==> src/rtl/vector_write_sequencer_if.sv <==
// Bundle between the vector write sequencer and its environment: the request side
// (start/op/base/stride/vlen), memory back-pressure, and the generated write stream.
interface vector_write_sequencer_if #(
   parameter int ADDR_WIDTH   = 10,
   parameter int STRIDE_WIDTH = 4,
   parameter int LEN_WIDTH    = 5
);
   logic                    start;
   logic                    op_type;
   logic [ADDR_WIDTH-1:0]   base_address;
   logic [STRIDE_WIDTH-1:0] stride;
   logic [LEN_WIDTH-1:0]    vlen;
   logic                    mem_ready;
   logic                    wr_en;
   logic [ADDR_WIDTH-1:0]   wr_address;
   logic [LEN_WIDTH-1:0]    elem_idx;
   logic                    busy;
   logic                    write_done;

   // master = execute stage plus memory port; slave = the sequencer itself
   modport master (
      output start, op_type, base_address, stride, vlen, mem_ready,
      input  wr_en, wr_address, elem_idx, busy, write_done
   );

   modport slave (
      input  start, op_type, base_address, stride, vlen, mem_ready,
      output wr_en, wr_address, elem_idx, busy, write_done
   );
endinterface

==> src/rtl/vector_write_sequencer.sv <==
// Strided write-address generator: one scalar write or a burst of up to VLEN_MAX
// element writes, stalling on mem_ready, with a one-cycle write_done pulse at the end.
module vector_write_sequencer #(
   parameter int ADDR_WIDTH   = 10,
   parameter int STRIDE_WIDTH = 4,
   parameter int VLEN_MAX     = 20,
   parameter int LEN_WIDTH    = 5
) (
   input  logic                    clk,
   input  logic                    rst,
   vector_write_sequencer_if.slave bus
);

   typedef enum logic [1:0] {IDLE, WRITE, DONE} state_t;

   localparam logic [LEN_WIDTH-1:0] VLEN_MAX_L = LEN_WIDTH'(VLEN_MAX);

   state_t                  state_q;
   logic [ADDR_WIDTH-1:0]   addr_q, addr_d;
   logic [LEN_WIDTH-1:0]    idx_q, idx_d;
   logic [LEN_WIDTH-1:0]    len_q, len_d;
   logic [STRIDE_WIDTH-1:0] stride_q;
   logic                    wr_en_q, busy_q, done_q;
   logic                    last_w;

   always_comb begin
      addr_d = addr_q + ADDR_WIDTH'(stride_q);
      idx_d  = idx_q + LEN_WIDTH'(1);
      // Scalar ops are always one element; vector lengths clamp to VLEN_MAX
      if (!bus.op_type)
         len_d = LEN_WIDTH'(1);
      else if (bus.vlen > VLEN_MAX_L)
         len_d = VLEN_MAX_L;
      else
         len_d = bus.vlen;
   end

   assign last_w = (idx_d == len_q);

   always_ff @(posedge clk) begin
      if (rst) begin
         state_q <= IDLE;
         wr_en_q <= 1'b0;
         addr_q  <= '0;
         idx_q   <= '0;
         busy_q  <= 1'b0;
         done_q  <= 1'b0;
      end else begin
         case (state_q)
            IDLE: begin
               wr_en_q <= 1'b0;
               busy_q  <= 1'b0;
               done_q  <= 1'b0;
               if (bus.start) begin
                  busy_q   <= 1'b1;
                  len_q    <= len_d;
                  stride_q <= bus.stride;
                  if (len_d == '0) begin
                     state_q <= DONE;
                     done_q  <= 1'b1;
                  end else begin
                     state_q <= WRITE;
                     wr_en_q <= 1'b1;
                     addr_q  <= bus.base_address;
                     idx_q   <= '0;
                  end
               end
            end
            WRITE: begin
               if (bus.mem_ready) begin
                  if (last_w) begin
                     state_q <= DONE;
                     wr_en_q <= 1'b0;
                     done_q  <= 1'b1;
                  end else begin
                     addr_q <= addr_d;
                     idx_q  <= idx_d;
                  end
               end
            end
            DONE: begin
               state_q <= IDLE;
               busy_q  <= 1'b0;
               done_q  <= 1'b0;
            end
            default: begin
               state_q <= IDLE;
               wr_en_q <= 1'b0;
               busy_q  <= 1'b0;
               done_q  <= 1'b0;
            end
         endcase
      end
   end

   assign bus.wr_en      = wr_en_q;
   assign bus.wr_address = addr_q;
   assign bus.elem_idx   = idx_q;
   assign bus.busy       = busy_q;
   assign bus.write_done = done_q;

endmodule

==> src/flat_wrapper.sv <==
// flat-port wrapper written by rule: the top's interface ports become plain ports
module vector_write_sequencer_flat 
#(
   parameter int ADDR_WIDTH   = 10,
   parameter int STRIDE_WIDTH = 4,
   parameter int VLEN_MAX     = 20,
   parameter int LEN_WIDTH    = 5
)
  (clk, rst, bus_start, bus_op_type, bus_base_address, bus_stride, bus_vlen, bus_mem_ready, bus_wr_en, bus_wr_address, bus_elem_idx, bus_busy, bus_write_done);
  vector_write_sequencer_if #(.ADDR_WIDTH(ADDR_WIDTH), .STRIDE_WIDTH(STRIDE_WIDTH), .LEN_WIDTH(LEN_WIDTH)) bus_i ();
  input  logic clk;
  input  logic rst;
  input wire logic [$bits(bus_i.start)-1:0] bus_start;
  input wire logic [$bits(bus_i.op_type)-1:0] bus_op_type;
  input wire logic [$bits(bus_i.base_address)-1:0] bus_base_address;
  input wire logic [$bits(bus_i.stride)-1:0] bus_stride;
  input wire logic [$bits(bus_i.vlen)-1:0] bus_vlen;
  input wire logic [$bits(bus_i.mem_ready)-1:0] bus_mem_ready;
  output wire logic [$bits(bus_i.wr_en)-1:0] bus_wr_en;
  output wire logic [$bits(bus_i.wr_address)-1:0] bus_wr_address;
  output wire logic [$bits(bus_i.elem_idx)-1:0] bus_elem_idx;
  output wire logic [$bits(bus_i.busy)-1:0] bus_busy;
  output wire logic [$bits(bus_i.write_done)-1:0] bus_write_done;
  assign bus_i.start = bus_start;
  assign bus_i.op_type = bus_op_type;
  assign bus_i.base_address = bus_base_address;
  assign bus_i.stride = bus_stride;
  assign bus_i.vlen = bus_vlen;
  assign bus_i.mem_ready = bus_mem_ready;
  assign bus_wr_en = bus_i.wr_en;
  assign bus_wr_address = bus_i.wr_address;
  assign bus_elem_idx = bus_i.elem_idx;
  assign bus_busy = bus_i.busy;
  assign bus_write_done = bus_i.write_done;
  vector_write_sequencer #(.ADDR_WIDTH(ADDR_WIDTH), .STRIDE_WIDTH(STRIDE_WIDTH), .VLEN_MAX(VLEN_MAX), .LEN_WIDTH(LEN_WIDTH)) u_core (.clk(clk), .rst(rst), .bus(bus_i));
endmodule
==> config.mk <==
export PLATFORM = asap7
export DESIGN_NAME = vector_write_sequencer_flat
export DESIGN_NICKNAME = d
export VERILOG_FILES = /design/src/rtl/vector_write_sequencer_if.sv /design/src/rtl/vector_write_sequencer.sv /design/src/flat_wrapper.sv
export SDC_FILE = /design/constraint.sdc
export NUM_CORES = 1
export LEC_CHECK = 0
export BUFFER_PORTS_ARGS = -buffer_cell BUFx4_ASAP7_75t_R
export CAP_MARGIN = 5
export CORE_MARGIN = 1.2
export CORE_UTILIZATION = 56
export CORNER = TC
export DETAILED_ROUTE_END_ITERATION = 10
export PLACE_DENSITY = 0.87
export SLEW_MARGIN = 20
export SYNTH_ARGS = -nofsm -noshare
export SYNTH_HDL_FRONTEND = slang
export SYNTH_SLANG_ARGS = --single-unit
==> constraint.sdc <==
# times in ps, capacitances in fF
create_clock -name clk -period 390 [get_ports clk]
set_clock_uncertainty 5 [all_clocks]
set_input_delay 0 -clock clk [delete_from_list [all_inputs] [get_ports clk]]
set_output_delay 0 -clock clk [all_outputs]
set_load 3 [all_outputs]
# Word level (Yosys, flattened, before mapping)
# Cells that the tools add are included.
dict set report op_classes {
  mux 29
  bitwise 2
  add_sub_neg 2
  n_reduce_logical 8
  order_cmp 1
  n_eq_ne 8
}
# op n
set ops {}
lappend ops {{2-to-1 mux 10 bit} 4}
lappend ops {{2-to-1 mux 5 bit} 6}
lappend ops {{one-hot mux 10 bit (2 select lines)} 1}
lappend ops {{adder 10 x 4 -> 10 bit} 1}
lappend ops {{one-hot mux 5 bit (2 select lines)} 1}
lappend ops {{2-to-1 mux 1 bit} 9}
lappend ops {{AND reduction 3 bit} 3}
lappend ops {{2-to-1 mux 2 bit} 4}
lappend ops {{!= test 2 bit, second input constant} 4}
lappend ops {{adder 5 x 1 -> 5 bit, second input constant} 1}
lappend ops {{== test 5 bit} 1}
lappend ops {{greater-than comparator 5 bit, second input constant} 1}
lappend ops {{logical NOT 5 bit} 1}
lappend ops {{AND reduction 5 bit} 1}
lappend ops {{one-hot mux 1 bit (2 select lines)} 2}
lappend ops {{one-hot mux 2 bit (2 select lines)} 1}
lappend ops {{one-hot mux 1 bit (3 select lines)} 1}
lappend ops {{== test 2 x 1 -> 1 bit, second input constant} 1}
lappend ops {{== test 2 bit, second input constant} 1}
lappend ops {{logical NOT 2 bit} 1}
lappend ops {{!= test 2 x 1 -> 1 bit, second input constant} 1}
lappend ops {{NOT 1 bit} 2}
lappend ops {{AND reduction 2 bit} 1}
lappend ops {{nonzero test 2 bit} 1}
dict set report word_totals {
  inputBits 24
  regBits 29
}

# Logic depth before layout (Yosys ltp)
dict set report logic_depth {
  depth_word 7
  depth_mapped 9
}

# Worst setup path after synthesis
# No wires, ideal clock.
dict set report synth_path {
  path_type {reg2reg}
  start {reg u_core.idx_q[0] (netlist: u_core.bus.elem_idx[0])}
  end {reg u_core.addr_q[1] (netlist: u_core.bus.wr_address[1])}
  slack_ps 74.0
  t_required_ps 378.2
  path_stages_with_launch 10
  setup_ps 6.8
  t_arrival_ps 304.2
  path_cell_list {DFFHQNx1 -> BUFx6f -> OR3x2 -> XNOR2x1 -> AO221x1 -> OA211x2 -> BUFx6f -> BUFx12f -> OR3x1 -> OA211x2}
}
dict set report synth_between {
  elab_chain_len 4
}
# item line_no
set synth_rtl {}
lappend synth_rtl {{start, declared} vector_write_sequencer.sv:20} ;# logic [LEN_WIDTH-1:0] idx_q, idx_d;
lappend synth_rtl {{start signal, assigned} vector_write_sequencer.sv:77} ;# idx_q <= idx_d;
lappend synth_rtl {{adder 5 x 1 -> 5 bit} vector_write_sequencer.sv:28} ;# idx_d = idx_q + LEN_WIDTH'(1);
lappend synth_rtl {{== test 5 bit} vector_write_sequencer.sv:38} ;# assign last_w = (idx_d == len_q);
lappend synth_rtl {{!= test 2 bit (no line)} --}
lappend synth_rtl {{AND reduction 5 bit (no line)} --}
lappend synth_rtl {{end signal, assigned} vector_write_sequencer.sv:64} ;# addr_q <= bus.base_address;
lappend synth_rtl {{end signal, assigned} vector_write_sequencer.sv:76} ;# addr_q <= addr_d;
lappend synth_rtl {{end, declared} vector_write_sequencer.sv:19} ;# logic [ADDR_WIDTH-1:0] addr_q, addr_d;
# No other way between the ends.
# A chain may end at the register's enable or synchronous reset.

# Final worst setup path
# Ends and elaborated chain as after synthesis.

==> run_results.csv <==
group,metric,value,unit
critical_path,cp.depth,7,
global_routing,grt_pass1_vias,2318,
die,start_util,59.04,%
critical_path,cp.arrival,382,ps
sta,tns,0,ps
power_and_ir_drop,cell_internal_pwr,0.0001840,W
sta,fmax,2943,MHz
synthesis,syn-cell-area,27.76,sq um
die,die_h,9.440,microns
clock_tree,clk_path_buf_depth,2,
synthesis,ys_async_sr_fraction,0,%
detailed_routing,avgViaCountPerCell,6.735,
synthesis,yosys.area.top_type_share,30.46,%
detailed_routing,wl_per_cell,1.689,microns
power_and_ir_drop,ir_worst_vdd,1.723,mV
clock_tree,cts_tree,"done",
final_layout,area_growth,26.58,%
sta,final_hold_viol_count,0,
synthesis,synth_area_leaders,"DFFHQNx1, INVx1, AO21x1, OR3x1, NOR2x1",
final_layout,antenna_cells,0,
global_routing,track_usage,8.656,%
die,coreArea,47.02,sq um
detailed_routing,routed_wl,593,microns
final_layout,final_nets,327,
synthesis,synth_cell_type_count,37,
synthesis,syn_inst,233,
sta,rsz0062_at_grt,"no",
synthesis,yosysTopAreaCell,"DFFHQNx1",
synthesis,ys.warnings.count,1,
synthesis,ys.flop_type,"DFFHQNx1",
critical_path,critical_path_buf_inv_count,1,
clock_tree,cts_root_buffer,"BUFx2",
placed_design,dp.final_hpwl,435,microns
power_and_ir_drop,clock_power_share,17.5,%
run,cap_viol_max_count,0,
power_and_ir_drop,combPwrFrac,39.9,%
final_layout,fill_cells,234,
final_layout,multi_input_area,16.45,sq um
critical_path,slowest_stage,"DFFHQNx1",
power_and_ir_drop,p_per_area,8040,nW/um^2
synthesis,synth_common_cells,"INVx1, DFFHQNx1, AO21x1, OR3x1, NOR2x1",
synthesis,syn_area_per_cell,0.1191,sq um
synthesis,synth_fp_nets,259,
detailed_routing,drc,0,
clock_tree,htree_num_levels,2,
die,die_area,89.11,sq um
die,die_w,9.440,microns
sta,drv_slew,0,
sta,setup_viol,0,
power_and_ir_drop,power.net_switching,0.00009846,W
clock_tree,cts_buffers,5,
critical_path,r2r_slack,50,ps
power_and_ir_drop,p_seq_share,42.7,%
critical_path,timing.critical_path.mode_cell,"OA211x2",
placed_design,io_buffer_count,41,
power_and_ir_drop,p_leak,31.35,nW
synthesis,ys_seq_area_share,30.46,%
critical_path,critPathTopFamily,"compound AO/OA/AOI/OAI gates",
sta,min_period,339.8,ps
synthesis,synth_seq_cells,29,
detailed_routing,drt-pass1-iter-count,3,
worst_hold_path,min_path_cells,4,
placed_design,place.gp.congestion,0.5395,
die,io_pins,42,
critical_path,reg2reg_depth,7,
clock_tree,postCtsSetupRepairBufs,0,
critical_path,worstSetupStartpoint,"u_core.bus.elem_idx[0]",
critical_path,crit_chain,"OR3x2, XNOR2x1, AO221x1, OA211x2, BUFx3, OR3x1, OA211x2",
critical_path,critPathCaptureType,"register",
sta,min_period_over_period,87.12,%
global_routing,grt_max_degree,18,
critical_path,critical_path.startpoint_type,"register",
final_layout,regArea,8.456,sq um
detailed_routing,ant_nets,0,
placed_design,placedCellCount,317,
sta,tightestPinTransition,136.5,ps
die,row_count,25,
power_and_ir_drop,swShare,34.85,%
detailed_routing,dr_total_vias,2364,
clock_tree,clk_pin_slew,27,ps
critical_path,critical_path.max_fanout,9,
clock_tree,clk_latency,50,ps
synthesis,yosysMostFrequentCell,"INVx1",
final_layout,final_layout_size_suffix_gt1_share,40.53,%
detailed_routing,drt-initial-drc-count,62,
clock_tree,clkSinkCount,29,
critical_path,criticalPathCategory,"register to register",
critical_path,r2r-start,"u_core.bus.elem_idx[0]",
global_routing,grt_first_pass_wirelength,998,microns
worst_hold_path,hp-start,"bus_vlen[4]",
critical_path,max_stage_delay,75,ps
status,status,"completed",
critical_path,critical_path_required,432,ps
global_routing,grt_overflow,0,
worst_hold_path,hold_path_class,"input port to register",
sta,slew_headroom,57.35,%
final_layout,final_cells,351,
-- power groups by stage --
stage	clock [W]	combinational (W)	sequential (W)
after floorplan	0	0.0000868	0.000122
after global placement	0	0.000106	0.000124
after detailed placement	0	0.000107	0.000124
after CTS	0.0000496	0.000112	0.000120
after global routing	0.0000525	0.000118	0.000122
final	0.0000493	0.000113	0.000121
-- flip-flops by register name, summed over array words and instances (netlist names) --
| register | flops |
|---|---|
| u_core.bus.write_done | 1 |
| u_core.bus.wr_address | 10 |
| u_core.stride_q | 4 |
| u_core.bus.busy | 1 |
| u_core.bus.wr_en | 1 |
| u_core.state_q | 2 |
| u_core.len_q | 5 |
| u_core.bus.elem_idx | 5 |
-- layer usage --
layer	up-vias	track usage [%]	wire, microns
M1	942	-	-
M2	1250	18.19	208
M3	142	17.83	301
M4	30	2.851	54
M5	0	3.109	29
M6	0	0	0
M7	-	0	0
-- through the flow --
stage | area (sq um) | utilization (%) | setup WS, ps | hold WS (ps) | power, W
after detailed placement | 32.62 | 69.36 | 54.78 | 27.74 | 0.0002316
after floorplan | 27.76 | - | 74.03 | 3.201 | 0.0002088
final | 35.14 | 74.73 | 50.21 | 2.309 | 0.0002825
after CTS | 35.06 | 74.57 | 51.45 | 1.245 | 0.0002819
after global placement | 32.62 | 69.36 | 59.09 | 27.69 | 0.0002303
after global routing | 35.14 | 74.73 | 40.79 | 0.2497 | 0.0002920
-- tightest hold or removal path: stages --
cell	delay, ps
BUFx2	15
BUFx4	26
AND3x1	15
AO21x1	17
-- path summary, 6_finish.rpt --
path | endpoint
hold reg to reg | u_core.bus.write_done
hold / removal | u_core.len_q[4]
setup reg to reg | u_core.bus.wr_address[1]
setup / recovery | u_core.bus.wr_address[1]
-- cells by family after synthesis --
logic type / after synthesis / share of synthesized area [%]
AND/OR/NAND/NOR: 80 / 26.63
AO/OA/AOI/OAI: 65 / 27.15
buffers and inverters: 50 / 10.29
flip-flops: 29 / 30.46
XOR/XNOR: 6 / 3.519
adder cells (fa/ha/maj): 3 / 1.943
-- what timing repair did --
action	in CTS	in global routing
hold buffers	26	1
gates resized for setup	0	0
endpoints found under the hold margin	22	1
-- layout make-up --
| class | count | area share (%) |
|---|---|---|
| multi-input cells | 154 | 46.80 |
| flip-flops and latches | 29 | 24.07 |
| repair buffers | 72 | 18.51 |
| inverters | 39 | 4.896 |
| well taps | 50 | 4.149 |
| clock buffers | 7 | 1.577 |
-- cell usage in the layout (no fill, tap or decap), types with 2 or more instances in the layout --
cell type | synthesis | final
BUFx4 | 0 | 41
INVx1 | 38 | 38
BUFx2 | 8 | 33
DFFHQNx1 | 29 | 29
OR3x1 | 17 | 17
AO21x1 | 17 | 17
NOR2x1 | 16 | 16
AND3x1 | 12 | 12
AND2x2 | 8 | 8
NAND2x1 | 8 | 8
OA21x2 | 8 | 8
OA211x2 | 8 | 8
AOI21x1 | 8 | 8
AO32x1 | 7 | 7
OR2x2 | 5 | 5
OAI21x1 | 5 | 5
OR4x1 | 4 | 4
XNOR2x2 | 4 | 4
BUFx3 | 0 | 4
OA22x2 | 3 | 3
AND5x1 | 3 | 3
AO22x1 | 2 | 2
NOR3x1 | 2 | 2
AO221x1 | 2 | 2
AND4x1 | 2 | 2
OR5x1 | 2 | 2
FAx1 | 2 | 2
Power figures use the tool's default switching activity.
